[config.mk]
export PLATFORM = asap7
export DESIGN_NAME = eprisc_rom_arbiter
export DESIGN_NICKNAME = d
export VERILOG_FILES = /design/src/rtl/eprisc_mem_pkg.sv /design/src/rtl/eprisc_rr_pick2.sv /design/src/rtl/eprisc_rom_arbiter.sv
export SDC_FILE = /design/constraint.sdc
export NUM_CORES = 1
export LEC_CHECK = 0
export BUFFER_PORTS_ARGS = -buffer_cell BUFx4_ASAP7_75t_R
export CAP_MARGIN = 20
export CORE_MARGIN = 0.5
export CORE_UTILIZATION = 35
export CORNER = BC
export CTS_BUF_LIST = BUFx4_ASAP7_75t_R BUFx8_ASAP7_75t_R
export CTS_CLUSTER_DIAMETER = 8
export DETAILED_ROUTE_END_ITERATION = 8
export PLACE_DENSITY_LB_ADDON = 0.2
export SYNTH_ARGS = -nofsm -noshare
export SYNTH_HDL_FRONTEND = slang
export SYNTH_SLANG_ARGS = --single-unit
[constraint.sdc]
# times in ps, capacitances in fF
create_clock -name iClk -period 180 [get_ports iClk]
set_input_delay 18 -clock iClk [delete_from_list [all_inputs] [get_ports iClk]]
set_output_delay 18 -clock iClk [all_outputs]
set_load 2 [all_outputs]
[src/rtl/eprisc_mem_pkg.sv]
`default_nettype none
// ============================================================================
// eprisc_mem_pkg : shared boot-ROM geometry, port ids and arbiter state type
// Revision      : 1.0
// ============================================================================
package eprisc_mem_pkg;

    localparam int ROM_ADDR_W = 12;
    localparam int ROM_DATA_W = 32;

    localparam logic PORT_FETCH = 1'b0;
    localparam logic PORT_LOAD  = 1'b1;

    // Encodes which port owns the read currently in flight
    typedef enum logic [1:0] {
        ARB_IDLE   = 2'd0,
        ARB_FETCH  = 2'd1,
        ARB_LOAD   = 2'd2,
        ARB_LOCKED = 2'd3
    } arbState_t;

endpackage
`default_nettype wire

[src/rtl/eprisc_rr_pick2.sv]
`default_nettype none
// ============================================================================
// eprisc_rr_pick2 : combinational two-way round-robin picker with lock override
// Revision        : 1.0
// ============================================================================
module eprisc_rr_pick2
    import eprisc_mem_pkg::*;
(
    input  logic iFetchReq,
    input  logic iLoadReq,
    input  logic iLastGnt,
    input  logic iLockHold,
    input  logic iForceFetch,
    output logic oFetchGnt,
    output logic oLoadGnt
);

    always_comb begin
        oFetchGnt = 1'b0;
        oLoadGnt  = 1'b0;
        if (iFetchReq && iLoadReq) begin
            // Starvation bound beats the burst lock, which beats round-robin
            if (iForceFetch) begin
                oFetchGnt = 1'b1;
            end else if (iLockHold) begin
                oLoadGnt = 1'b1;
            end else if (iLastGnt == PORT_LOAD) begin
                oFetchGnt = 1'b1;
            end else begin
                oLoadGnt = 1'b1;
            end
        end else begin
            oFetchGnt = iFetchReq;
            oLoadGnt  = iLoadReq;
        end
    end

endmodule
`default_nettype wire

[src/rtl/eprisc_rom_arbiter.sv]
`default_nettype none
// ============================================================================
// eprisc_rom_arbiter : shares the single-ported boot ROM between fetch and load
// Revision           : 1.0
// ============================================================================
module eprisc_rom_arbiter
    import eprisc_mem_pkg::*;
#(
    parameter int pAddrW   = ROM_ADDR_W,
    parameter int pDataW   = ROM_DATA_W,
    parameter int pLockMax = 16
) (
    input  logic              iClk,
    input  logic              iRst,
    input  logic              iFetchReq,
    input  logic [pAddrW-1:0] iFetchAddr,
    output logic              oFetchGnt,
    output logic              oFetchValid,
    output logic [pDataW-1:0] oFetchData,
    input  logic              iLoadReq,
    input  logic [pAddrW-1:0] iLoadAddr,
    input  logic              iLoadLock,
    output logic              oLoadGnt,
    output logic              oLoadValid,
    output logic [pDataW-1:0] oLoadData,
    output logic [pAddrW-1:0] oRomAddr,
    output logic              oRomEnable,
    input  logic [pDataW-1:0] iRomData
);

    localparam int cCntW = $clog2(pLockMax + 1);

    arbState_t         rState;
    arbState_t         wStateNext;
    logic              rLastGnt;
    logic [cCntW-1:0]  rLockCnt;
    logic [pAddrW-1:0] rLastAddr;

    logic wFetchReq;
    logic wLoadReq;
    logic wFetchGnt;
    logic wLoadGnt;
    logic wLockHold;
    logic wForceFetch;
    logic wFetchOwn;
    logic wLoadOwn;

    // No grant may be issued while reset is asserted
    assign wFetchReq   = iFetchReq & ~iRst;
    assign wLoadReq    = iLoadReq  & ~iRst;
    assign wLockHold   = ((rState == ARB_LOAD) || (rState == ARB_LOCKED)) & iLoadLock;
    assign wForceFetch = (rLockCnt == cCntW'(pLockMax));

    eprisc_rr_pick2 uPick (
        .iFetchReq   (wFetchReq),
        .iLoadReq    (wLoadReq),
        .iLastGnt    (rLastGnt),
        .iLockHold   (wLockHold),
        .iForceFetch (wForceFetch),
        .oFetchGnt   (wFetchGnt),
        .oLoadGnt    (wLoadGnt)
    );

    always_ff @(posedge iClk) begin
        if (iRst) begin
            rState    <= ARB_IDLE;
            rLastGnt  <= PORT_LOAD;
            rLockCnt  <= '0;
            rLastAddr <= '0;
        end else begin
            rState <= wStateNext;
            if (wFetchGnt) begin
                rLastGnt  <= PORT_FETCH;
                rLastAddr <= iFetchAddr;
            end else if (wLoadGnt) begin
                rLastGnt  <= PORT_LOAD;
                rLastAddr <= iLoadAddr;
            end
            if (wFetchGnt || !iLoadLock) begin
                rLockCnt <= '0;
            end else if (wLoadGnt && iFetchReq) begin
                rLockCnt <= rLockCnt + cCntW'(1);
            end
        end
    end

    always_comb begin
        wStateNext = ARB_IDLE;
        if (wFetchGnt) begin
            wStateNext = ARB_FETCH;
        end else if (wLoadGnt) begin
            wStateNext = iLoadLock ? ARB_LOCKED : ARB_LOAD;
        end

        // A read still in flight when reset arrives is dropped, not delivered
        wFetchOwn = (rState == ARB_FETCH) & ~iRst;
        wLoadOwn  = ((rState == ARB_LOAD) || (rState == ARB_LOCKED)) & ~iRst;

        oFetchGnt   = wFetchGnt;
        oLoadGnt    = wLoadGnt;
        oFetchValid = wFetchOwn;
        oLoadValid  = wLoadOwn;
        oRomEnable  = wFetchOwn | wLoadOwn;
        oFetchData  = wFetchOwn ? iRomData : '0;
        oLoadData   = wLoadOwn  ? iRomData : '0;

        oRomAddr = rLastAddr;
        if (iRst) begin
            oRomAddr = '0;
        end else if (wFetchGnt) begin
            oRomAddr = iFetchAddr;
        end else if (wLoadGnt) begin
            oRomAddr = iLoadAddr;
        end
    end

endmodule
`default_nettype wire

[asap7_excerpts/config.mk]
# From asap7/config.mk (excerpt)
# A value set with ?= is a default, which the design's own settings replace.
export DONT_USE_CELLS          = *x1p*_ASAP7* *xp*_ASAP7*
export DONT_USE_CELLS          += SDF* ICG*
export MIN_ROUTING_LAYER       ?= M2
export MIN_CLK_ROUTING_LAYER   ?= M4
export MAX_ROUTING_LAYER       ?= M7
[asap7_excerpts/tech.lef]
# From asap7/lef/asap7_tech_1x_201209.lef (excerpt)
LAYER M2
  TYPE ROUTING ;
  DIRECTION HORIZONTAL ;
  WIDTH 0.018 ;
  PITCH 0.045 0.036 ;
END M2
LAYER M3
  TYPE ROUTING ;
  DIRECTION VERTICAL ;
  PITCH 0.036 ;
  WIDTH 0.018 ;
END M3
LAYER M4
  TYPE ROUTING ;
  DIRECTION HORIZONTAL ;
  PITCH 0.048 ;
  WIDTH 0.024 ;
END M4
LAYER M5
  TYPE ROUTING ;
  DIRECTION VERTICAL ;
  PITCH 0.048 ;
  WIDTH 0.024 ;
END M5
LAYER M6
  TYPE ROUTING ;
  DIRECTION HORIZONTAL ;
  PITCH 0.064 ;
  WIDTH 0.032 ;
END M6
LAYER M7
  TYPE ROUTING ;
  DIRECTION VERTICAL ;
  PITCH 0.064 ;
  WIDTH 0.032 ;
  TYPE ROUTING ;
  DIRECTION VERTICAL ;
END M7
# From asap7/lef/asap7sc7p5t_28_R_1x_220121a.lef (excerpt)
SITE asap7sc7p5t
  CLASS CORE ;
  SIZE 0.054 BY 0.270 ;
END asap7sc7p5t
[asap7_excerpts/setRC.tcl]
# From asap7/setRC.tcl (excerpt)
# Resistance in kohm and capacitance in fF, per um of wire. Final timing uses extracted values instead.
set_layer_rc -layer M2 -resistance 4.62311E-02 -capacitance 1.84542E-01
set_layer_rc -layer M3 -resistance 3.63251E-02 -capacitance 1.53955E-01
set_layer_rc -layer M4 -resistance 2.03083E-02 -capacitance 1.89434E-01
set_layer_rc -layer M5 -resistance 1.93005E-02 -capacitance 1.71593E-01
set_layer_rc -layer M6 -resistance 1.18619E-02 -capacitance 1.76146E-01
set_layer_rc -layer M7 -resistance 1.25311E-02 -capacitance 1.47030E-01
set_wire_rc -signal -resistance 3.23151E-02 -capacitance 1.73323E-01
set_wire_rc -clock -resistance 5.13971E-02 -capacitance 1.44549E-01
[asap7_excerpts/cells.lib]
/* Excerpt of the cell library that the flow read, with its values unchanged. It holds, for a
   selection of cell families, the type with the most total area after synthesis (run 1). Some cells
   of the worst setup path after synthesis (run 1) are included. Delay tables are given for some
   arcs of that path. Units and nominal conditions, the same in each file, are given once. Other
   cells, attributes and tables are omitted. */
/* asap7/lib/NLDM/asap7sc7p5t_AO_RVT_FF_nldm_211120.lib.gz */
library (asap7sc7p5t_AO_RVT_FF_nldm_211120) {
  delay_model : table_lookup;
  capacitive_load_unit (1,ff);
  leakage_power_unit : "1pW";
  time_unit : "1ps";
  voltage_unit : "1V";
  input_threshold_pct_fall : 50;
  input_threshold_pct_rise : 50;
  nom_temperature : 0;
  nom_voltage : 0.77;
  output_threshold_pct_fall : 50;
  output_threshold_pct_rise : 50;
  slew_lower_threshold_pct_fall : 10;
  slew_lower_threshold_pct_rise : 10;
  slew_upper_threshold_pct_fall : 90;
  slew_upper_threshold_pct_rise : 90;
  operating_conditions (PVT_0P77V_0C) {
    process : 1;
    temperature : 0;
    voltage : 0.77;
  }
  cell (AOI21x1_ASAP7_75t_R) {
    area : 0.11664;
    leakage_power () {
      value : 80.7926;
    }
    pin (Y) {
      direction : output;
      function : "(!A1 * !B) + (!A2 * !B)";
    }
    pin (A1) {
      direction : input;
      capacitance : 1.23979;
      rise_capacitance : 1.22328;
      fall_capacitance : 1.23979;
    }
    pin (A2) {
      direction : input;
      capacitance : 1.08977;
      rise_capacitance : 1.08884;
      fall_capacitance : 1.08977;
    }
    pin (B) {
      direction : input;
      capacitance : 1.24162;
      rise_capacitance : 1.24162;
      fall_capacitance : 1.23913;
    }
  }
}
/* asap7/lib/NLDM/asap7sc7p5t_INVBUF_RVT_FF_nldm_220122.lib.gz */
library (asap7sc7p5t_INVBUF_RVT_FF_nldm_211120) {
  lu_table_template (delay_template_7x7_x1) {
    variable_1 : input_net_transition;
    variable_2 : total_output_net_capacitance;
  }
  cell (BUFx2_ASAP7_75t_R) {
    area : 0.0729;
    leakage_power () {
      value : 86.9786;
    }
    pin (Y) {
      direction : output;
      function : "A";
    }
    pin (A) {
      direction : input;
      capacitance : 0.577042;
      rise_capacitance : 0.577042;
      fall_capacitance : 0.576706;
    }
  }
  cell (BUFx6f_ASAP7_75t_R) {
    area : 0.1458;
    pin (Y) {
      direction : output;
      function : "A";
      timing () {
        related_pin : "A";
        timing_sense : positive_unate;
        timing_type : combinational;
        cell_fall (delay_template_7x7_x1) {
          index_1 ("5, 10, 20, 40, 80, 160, 320");
          index_2 ("2.88, 5.76, 11.52, 23.04, 46.08, 92.16, 184.32");
          values ( \
            "11.6621, 13.293, 16.0337, 20.8956, 30.1405, 48.369, 84.7359", \
            "13.3651, 14.9841, 17.745, 22.5971, 31.841, 50.0699, 86.4332", \
            "16.4406, 18.0847, 20.795, 25.6444, 34.9128, 53.1437, 89.5148", \
            "20.8547, 22.59, 25.426, 30.38, 39.6808, 57.9089, 94.2168", \
            "27.0463, 28.9333, 31.9833, 37.1106, 46.4456, 64.7215, 101.006", \
            "35.7222, 37.8226, 41.1084, 46.4533, 55.8543, 74.0139, 110.301", \
            "48.2373, 50.5824, 54.2681, 60.1279, 69.7688, 87.9994, 124.265" \
          );
        }
      }
    }
    pin (A) {
      direction : input;
      capacitance : 1.33316;
      rise_capacitance : 1.33316;
      fall_capacitance : 1.32962;
    }
  }
}
/* asap7/lib/NLDM/asap7sc7p5t_OA_RVT_FF_nldm_211120.lib.gz */
library (asap7sc7p5t_OA_RVT_FF_nldm_211120) {
  cell (OA211x2_ASAP7_75t_R) {
    area : 0.11664;
    leakage_power () {
      value : 109.87;
    }
    pin (Y) {
      direction : output;
      function : "(A1 * B * C) + (A2 * B * C)";
    }
    pin (A1) {
      direction : input;
      capacitance : 0.541166;
      rise_capacitance : 0.536639;
      fall_capacitance : 0.541166;
    }
    pin (A2) {
      direction : input;
      capacitance : 0.570419;
      rise_capacitance : 0.570067;
      fall_capacitance : 0.570419;
    }
    pin (B) {
      direction : input;
      capacitance : 0.437017;
      rise_capacitance : 0.437017;
      fall_capacitance : 0.430291;
    }
    pin (C) {
      direction : input;
      capacitance : 0.447261;
      rise_capacitance : 0.447261;
      fall_capacitance : 0.439142;
    }
  }
}
/* asap7/lib/NLDM/asap7sc7p5t_SIMPLE_RVT_FF_nldm_211120.lib.gz */
library (asap7sc7p5t_SIMPLE_RVT_FF_nldm_250407) {
  lu_table_template (delay_template_7x7) {
    variable_1 : input_net_transition;
    variable_2 : total_output_net_capacitance;
  }
  cell (AND2x2_ASAP7_75t_R) {
    area : 0.08748;
    cell_leakage_power : 91.3895;
    leakage_power () {
      value : 91.3895;
    }
    pin (Y) {
      direction : output;
      function : "(A * B)";
      timing () {
        related_pin : "B";
        timing_sense : positive_unate;
        timing_type : combinational;
        cell_fall (delay_template_7x7) {
          index_1 ("5, 10, 20, 40, 80, 160, 320");
          index_2 ("1.44, 2.88, 5.76, 11.52, 23.04, 46.08, 92.16");
          values ( \
            "13.9294, 16.1726, 19.993, 26.9498, 40.448, 67.2566, 120.767", \
            "15.5715, 17.8149, 21.6388, 28.6146, 42.1023, 68.8939, 122.448", \
            "18.7696, 20.9977, 24.8384, 31.8057, 45.2973, 72.1149, 125.675", \
            "23.5796, 25.9486, 29.8863, 36.932, 50.426, 77.243, 130.764", \
            "30.38, 32.9329, 37.0757, 44.2087, 57.7727, 84.57, 138.107", \
            "40.1348, 43.0062, 47.404, 54.7516, 68.3536, 95.1079, 148.678", \
            "54.5025, 57.6843, 62.6229, 70.5026, 84.3015, 110.899, 164.382" \
          );
        }
      }
    }
    pin (A) {
      direction : input;
      capacitance : 0.565527;
      rise_capacitance : 0.565527;
      fall_capacitance : 0.554236;
    }
    pin (B) {
      direction : input;
      capacitance : 0.577011;
      rise_capacitance : 0.576139;
      fall_capacitance : 0.577011;
    }
  }
}
/* asap7/lib/NLDM/asap7sc7p5t_SEQ_RVT_FF_nldm_220123.lib */
library (asap7sc7p5t_SEQ_RVT_FF_nldm_220123) {
  cell (DFFHQNx1_ASAP7_75t_R) {
    area : 0.2916;
    leakage_power () {
      value : 150.698;
    }
    pin (QN) {
      direction : output;
      function : "IQN";
    }
    pin (CLK) {
      direction : input;
      capacitance : 0.52201;
      rise_capacitance : 0.517449;
      fall_capacitance : 0.52201;
    }
    pin (D) {
      direction : input;
      capacitance : 0.62135;
      rise_capacitance : 0.62135;
      fall_capacitance : 0.619256;
    }
    ff (IQN,IQNN) {
      clocked_on : "CLK";
      next_state : "!D";
    }
  }
}
# The excerpt's cells in the synthesized netlist (run 1)
[synth_cell_usage] cell_type="AND2x2" count=69 total_area_um2=6.036
[synth_cell_usage] cell_type="DFFHQNx1" count=20 total_area_um2=5.832
[synth_cell_usage] cell_type="AOI21x1" count=13 total_area_um2=1.516
[synth_cell_usage] cell_type="OA211x2" count=12 total_area_um2=1.400
[synth_cell_usage] cell_type="BUFx2" count=9 total_area_um2=0.656
[synth_cell_usage] cell_type="BUFx6f" count=2 total_area_um2=0.292
[synth_cell_usage] cell_type="types not in the excerpt (17)" count=47 total_area_um2=4.389
[synth_cell_usage] cell_type="total" count=172 total_area_um2=20.120

# Slew, load and delay along the worst setup path after synthesis (run 1)
# No wires, ideal clock.
[synth_launch] path_type="reg-to-output" launch_clock_arrival_ps=0.0
[synth_arcs] cell_type="DFFHQNx1" arc="CLK->QN" edge_in_out="rise->fall" in_slew_ps=0.0 load_cap_fF=3.49 cell_delay_ps=41.9
[synth_arcs] cell_type="AND4x2" arc="D->Y" edge_in_out="fall->fall" in_slew_ps=27.6 load_cap_fF=1.66 cell_delay_ps=20.9
[synth_arcs] cell_type="AND2x2" arc="B->Y" edge_in_out="fall->fall" in_slew_ps=7.8 load_cap_fF=0.63 cell_delay_ps=13.6
[synth_arcs] cell_type="OR4x2" arc="D->Y" edge_in_out="fall->fall" in_slew_ps=5.4 load_cap_fF=4.21 cell_delay_ps=37.4
[synth_arcs] cell_type="BUFx6f" arc="A->Y" edge_in_out="fall->fall" in_slew_ps=19.4 load_cap_fF=6.58 cell_delay_ps=18.3
[synth_arcs] cell_type="AO21x1" arc="A1->Y" edge_in_out="fall->fall" in_slew_ps=9.3 load_cap_fF=0.43 cell_delay_ps=14.7
[synth_arcs] cell_type="OA211x2" arc="B->Y" edge_in_out="fall->fall" in_slew_ps=5.8 load_cap_fF=2.62 cell_delay_ps=28.2
[synth_capture] arrival_time_ps=174.9 required_time_ps=162.0 path_slack_ps=-12.9

==> results.sh, run 1 <==
export IMPL_status="finished with violations"
export IMPL_violations="setup timing"
export IMPL_first_global_vias=2382
export IMPL_grt_setup_unrepaired="true"
export IMPL_initial_core_util_pct=36.8
export IMPL_grt_util_all_layers_pct=12.7
export IMPL_first_pass_iters=3
export IMPL_ir_worst_vdd_mv=4.17
export IMPL_clk_latency_ps=39
export IMPL_finalNonFillerCells=393
export IMPL_cts_inserted_buffers=3
export IMPL_p_leak_nw=43.4
export IMPL_fin_nets=402
export IMPL_yosysSeqAreaShare_pct=29.0
export IMPL_port_buffers=141
export IMPL_path_clk_slew_ps=17
export IMPL_wl_per_cell_um=2.38
export IMPL_fmax_mhz=4300
export IMPL_tightest_slew_ps=104
export IMPL_synth_nets=233
export IMPL_drc=0
export IMPL_required_ps=162
export IMPL_cts_buffer_depth=2
export IMPL_syn_area_per_cell_um2=0.117
export IMPL_vias=2516
export IMPL_ys_types=23
export IMPL_overflow=0
export IMPL_cts_tree="built"
export IMPL_root_buffer="BUFx4"
export IMPL_hold_path_class="primary input to flip-flop"
export IMPL_die_h_um=8.58
export IMPL_clock_sinks=20
export IMPL_drtAntennaViolNets=0
export IMPL_tns_ps=-1212
export IMPL_drt_iter0_markers=43
export IMPL_wirelength_um=935
export IMPL_period_minus_slack_ps=233
export IMPL_start_kind="flip-flop"
export IMPL_ctsHoldBuffers=0
export IMPL_grt_start_max_net_pins=15
export IMPL_fin_ws_ps=-52.8
export IMPL_area_growth_pct=135
export IMPL_cp_max_fo=7
export IMPL_synth_area_um2=20.1
export IMPL_fp_coreArea_um2=54.7
export IMPL_vias_per_cell=6.40
export IMPL_setup_worst_path_end_class="output port"
export IMPL_fp_row_count=27
export IMPL_ioPinCount=142
export IMPL_antenna_cells=0
export IMPL_synth_seq_cells=20
export IMPL_slew_headroom_pct=67.5
export IMPL_fin_skew_ps=1.62
export IMPL_power_density_nw_per_um2=11600
export IMPL_yosys_warnings=1
export IMPL_die_w_um=8.58
export IMPL_fillers=174
export IMPL_htree_num_levels=1
export IMPL_arrival_ps=215
export IMPL_worst_setup_path_type="flip-flop to output port"
export IMPL_finalHoldViolations=0
export IMPL_max_cap_violations=0
export IMPL_fin_crit_sh_pct=129
export IMPL_syn_inst=172
export IMPL_dp_hpwl_um=503
export IMPL_setup_viol=79
export IMPL_die_area_um2=73.7
export IMPL_grt_pass1_wl_um=1190
export IMPL_slew_violations=0
export IMPL_dp_cells=377
export IMPL_place_gp_congestion=0.555
export IMPL_layout_drive_gt1_share_pct=80.8
[critical path: stages (launching register included)]
cell	delay, ps
DFFHQNx1	40
INVx1	14
AOI21x1	15
OR4x2	41
AO21x1	19
OA211x2	30
BUFx6f	14
[area by class of cell]
cell class / instances / area (µm²) / share of cell area, %
multi-input cells: 135 / 17.3 / 36.7
well taps: 54 / 1.57 / 3.33
clock buffers: 3 / 0.306 / 0.648
flip-flops and latches: 20 / 5.83 / 12.3
repair buffers: 174 / 21.9 / 46.3
inverters: 7 / 0.350 / 0.740
[cells in the mapped netlist]
master	number	area, µm²
DFFHQNx1	20	5.83
AO31x2	1	0.233
AND3x1	4	0.350
AND2x2	69	6.04
OR2x2	2	0.175
BUFx2	9	0.656
AO21x1	14	1.22
OR4x2	1	0.117
OR3x1	4	0.350
OAI21x1	3	0.350
OR5x1	1	0.117
AND4x2	1	0.117
NAND2x1	3	0.262
INVx1	6	0.262
OR4x1	1	0.102
XOR2x2	2	0.321
BUFx6f	2	0.292
NAND2x2	1	0.146
AOI21x1	13	1.52
BUFx4	1	0.102
INVx3	1	0.0729
NOR2x1	1	0.0875
OA211x2	12	1.40
[stage by stage]
stage | total power [W] | hold WS (ps) | utilization [%] | setup slack, ps | area (µm²)
2_1_floorplan | 0.000274 | 33.4 | - | -9.31 | 20.1
3_3_place_gp | 0.000382 | 46.9 | 67.8 | -16.7 | 37.1
3_5_place_dp | 0.000383 | 47.0 | 67.8 | -20.2 | 37.1
4_1_cts | 0.000515 | 6.17 | 79.6 | -50.7 | 43.6
5_1_grt | 0.000555 | 4.71 | 86.4 | -56.7 | 47.3
6_report | 0.000546 | 5.10 | 86.4 | -52.8 | 47.3
[flip-flops by register name, summed over array words and instances, names as in the netlist]
signal / cells
rLastAddr: 12
rLastGnt: 1
rLockCnt: 5
rState: 2
[placed cells by master, fill, tap and decap left out, types with 4 or more instances in the layout]
cell      Yosys  routed
AND2x2       69       4
AND2x4        0      65
AO21x1       14      14
AOI21x1      13      13
BUFx3         0      20
BUFx4         1      64
BUFx6f        2      90
DFFHQNx1     20      20
INVx1         6       5
OA211x2      12      12
OR3x1         4       4
[cell families after synthesis]
kind of cell           Yosys count  share of synthesized area (%)
buffers and inverters           19                           6.88
AO/OA/AOI/OAI                   43                           23.5
XOR/XNOR                         2                           1.59
AND/OR/NAND/NOR                 88                           39.1
flip-flops                      20                           29.0
[where the power goes]
group,total [W],switching (W),internal (W)
logic,0.000266,0.000101,0.000164
registers,0.000186,0.00000598,0.000180
clock network,0.0000950,0.0000546,0.0000404
total,0.000546,0.000162,0.000385
[layer usage]
layer  GRT usage, %  vias to the layer above  routed length (µm)
M1                -                      910                   -
M2             25.7                     1265                 296
M3             25.6                      237                 485
M4             4.01                      104                  84
M5             6.10                        0                  69
M6                0                        0                   0
M7                0                        -                   0
[timing repair]
action                                  CTS  global route
pin swaps                                45            50
gates cloned                             10             1
resized for setup                       156           107
endpoints found under the setup margin   80            81
setup buffers                             4             0
[final timing paths]
| check | startpoint | to | slack, ps | cells after the start |
|---|---|---|---|---|
| worst max-delay path | rState[1]$_SDFF_PP0_ | oRomAddr[1] | -53 | 6 |
| worst min-delay path | iFetchAddr[6] | rLastAddr[6]$_DFF_P_ | 5 | 2 |
| worst max register to register | rState[1]$_SDFF_PP0_ | rLockCnt[3]$_SDFFE_PP0P_ | 2 | 6 |
| worst min register to register | rLockCnt[2]$_SDFFE_PP0P_ | rLockCnt[2]$_SDFFE_PP0P_ | 56 | 3 |
Power figures use the tool's default switching activity.
==> run 2: changes to the inputs <==
--- a/config.mk
+++ b/config.mk
@@ -14,6 +14,8 @@
 export CTS_CLUSTER_DIAMETER = 8
 export DETAILED_ROUTE_END_ITERATION = 8
 export PLACE_DENSITY_LB_ADDON = 0.2
+export REMOVE_ABC_BUFFERS = 1
 export SYNTH_ARGS = -nofsm -noshare
 export SYNTH_HDL_FRONTEND = slang
 export SYNTH_SLANG_ARGS = --single-unit
+export TNS_END_PERCENT = 50
==> results.sh, run 2 (synthesized netlist as in run 1, its figures left out) <==
export IMPL_path_clk_slew_ps=17
export IMPL_grt_util_all_layers_pct=12.0
export IMPL_initial_core_util_pct=36.8
export IMPL_antenna_cells=0
export IMPL_wl_per_cell_um=1.94
export IMPL_grt_setup_unrepaired="true"
export IMPL_grt_pass1_wl_um=1140
export IMPL_fin_ws_ps=-47.5
export IMPL_power_switching_w=0.000148
export IMPL_clock_sinks=20
export IMPL_cts_tree="built"
export IMPL_drc=0
export IMPL_switching_share_pct=27.3
export IMPL_worst_setup_path_type="flip-flop to output port"
export IMPL_clk_latency_ps=39
export IMPL_required_ps=162
export IMPL_final_common_cell="BUFx4"
export IMPL_final_cell_mix="93 x BUFx4, 57 x BUFx6f, 37 x AND2x4"
export IMPL_fp_row_count=27
export IMPL_power_density_nw_per_um2=12400
export IMPL_drtAntennaViolNets=0
export IMPL_fillers=237
export IMPL_port_buffers=141
export IMPL_path_buf_inv=1
export IMPL_reg_top3="rLastAddr (12), rLockCnt (5), rState (2)"
export IMPL_die_area_um2=73.7
export IMPL_power_share_sequential_pct=34.1
export IMPL_worstPathCellList="AND4x2 -> AND2x4 -> OR4x2 -> AO21x1 -> OA211x2 -> BUFx6f"
export IMPL_holdPathStages=2
export IMPL_ctsHoldBuffers=0
export IMPL_layout_drive_gt1_share_pct=80.1
export IMPL_overflow=0
export IMPL_fin_nets=399
export IMPL_fmax_mhz=4400
export IMPL_fp_coreArea_um2=54.7
export IMPL_drt_iter0_markers=14
export IMPL_cp_max_fo=7
export IMPL_r2r_start="rLockCnt[0]$_SDFFE_PP0P_"
export IMPL_whs_ps=5.65
export IMPL_wirelength_um=759
export IMPL_top_register="rLastAddr"
export IMPL_slew_headroom_pct=69.0
export IMPL_area_growth_pct=117
export IMPL_hold_path_class="primary input to flip-flop"
export IMPL_slew_violations=0
export IMPL_holdPathEnd="rLastAddr[7]$_DFF_P_"
export IMPL_vias=2387
export IMPL_largest_reg_flops=12
export IMPL_ioPinCount=142
export IMPL_period_minus_slack_ps=228
export IMPL_grt_start_max_net_pins=15
export IMPL_place_gp_congestion=0.523
export IMPL_tightest_slew_ps=99.1
export IMPL_max_cap_violations=0
export IMPL_total_power_w=0.000543
export IMPL_fin_crit_sh_pct=126
export IMPL_cts_buffer_depth=2
export IMPL_crit_slowest_cell="DFFHQNx1"
export IMPL_p_int_w=0.000395
export IMPL_die_h_um=8.58
export IMPL_fin_skew_ps=1.85
export IMPL_postLayoutCoreUtil_pct=79.9
export IMPL_first_pass_iters=2
export IMPL_arrival_ps=210
export IMPL_status="finished with violations"
export IMPL_crit_family="simple AND/OR/NAND/NOR gates"
export IMPL_dp_hpwl_um=522
export IMPL_vias_per_cell=6.10
export IMPL_die_w_um=8.58
export IMPL_finalHoldViolations=0
export IMPL_r2r_cells=8
export IMPL_r2r_slack_ps=1
export IMPL_combPwrFrac_pct=44.1
export IMPL_htree_num_levels=1
export IMPL_ir_worst_vdd_mv=4.95
export IMPL_violations="setup timing"
export IMPL_root_buffer="BUFx4"
export IMPL_cts_inserted_buffers=3
export IMPL_setup_viol=74
export IMPL_start_kind="flip-flop"
export IMPL_first_global_vias=2278
export IMPL_clkPwrFrac_pct=21.8
export IMPL_max_stage_delay_ps=39
export IMPL_p_leak_nw=37.6
export IMPL_worstReg2RegEnd="rLockCnt[0]$_SDFFE_PP0P_"
export IMPL_tns_ps=-978
export IMPL_setup_worst_path_end_class="output port"
export IMPL_worstHoldStart="iFetchAddr[7]"
[run 2: repair_timing]
item | in CTS | in global routing
cloned | 7 | 1
pin swaps | 26 | 27
setup buffers | 3 | 0
resized for setup | 105 | 59
setup endpoints to repair | 80 | 81
[run 2: per-layer routing]
layer  share of wire [%]  vias up  GRT usage, %  wire [µm]
M3                    48      189          23.3        362
M7                     0        -             0          0
M1                     -      905             -          -
M5                   9.7        0          6.38         74
M6                     0        0             0          0
M2                    34     1188          24.8        256
M4                   8.7      105          4.29         66
[run 2: how the worst max path moves through the flow]
stage	from	endpoint	slack [ps]	cells past startpoint
floorplan	rLockCnt[3]$_SDFFE_PP0P_	oRomAddr[0]	-9	5
global placement	rLockCnt[3]$_SDFFE_PP0P_	oRomAddr[4]	-20	6
detailed placement	rLockCnt[3]$_SDFFE_PP0P_	oRomAddr[3]	-21	6
CTS	rLockCnt[0]$_SDFFE_PP0P_	oRomAddr[4]	-48	6
global route	rLockCnt[0]$_SDFFE_PP0P_	oRomAddr[3]	-52	6
finish	rLockCnt[0]$_SDFFE_PP0P_	oRomAddr[4]	-48	6
[run 2: power by group through the flow]
stage / Combinational, W / Clock [W] / Sequential [W]
global route: 0.000246 / 0.000124 / 0.000186
global placement: 0.000190 / 0 / 0.000191
detailed placement: 0.000191 / 0 / 0.000191
floorplan: 0.0000748 / 0 / 0.000191
finish: 0.000239 / 0.000118 / 0.000185
CTS: 0.000223 / 0.000118 / 0.000185
[run 2: final cells by class]
| class | instances | area [µm²] | area share, % |
|---|---|---|---|
| repair buffers | 171 | 19.8 | 45.4 |
| multi-input cells | 135 | 15.6 | 35.8 |
| flip-flops and latches | 20 | 5.83 | 13.3 |
| well taps | 54 | 1.57 | 3.60 |
| clock buffers | 4 | 0.481 | 1.10 |
| inverters | 7 | 0.335 | 0.767 |
[run 2: stage by stage]
step | instances | setup WS, ps | area, µm²
CTS | 390 | -47.8 | 41.3
floorplan | 160 | -8.97 | 19.1
global placement | 376 | -19.7 | 36.9
detailed placement | 376 | -21.2 | 36.9
finish | 391 | -47.5 | 43.7
global route | 391 | -52.2 | 43.7
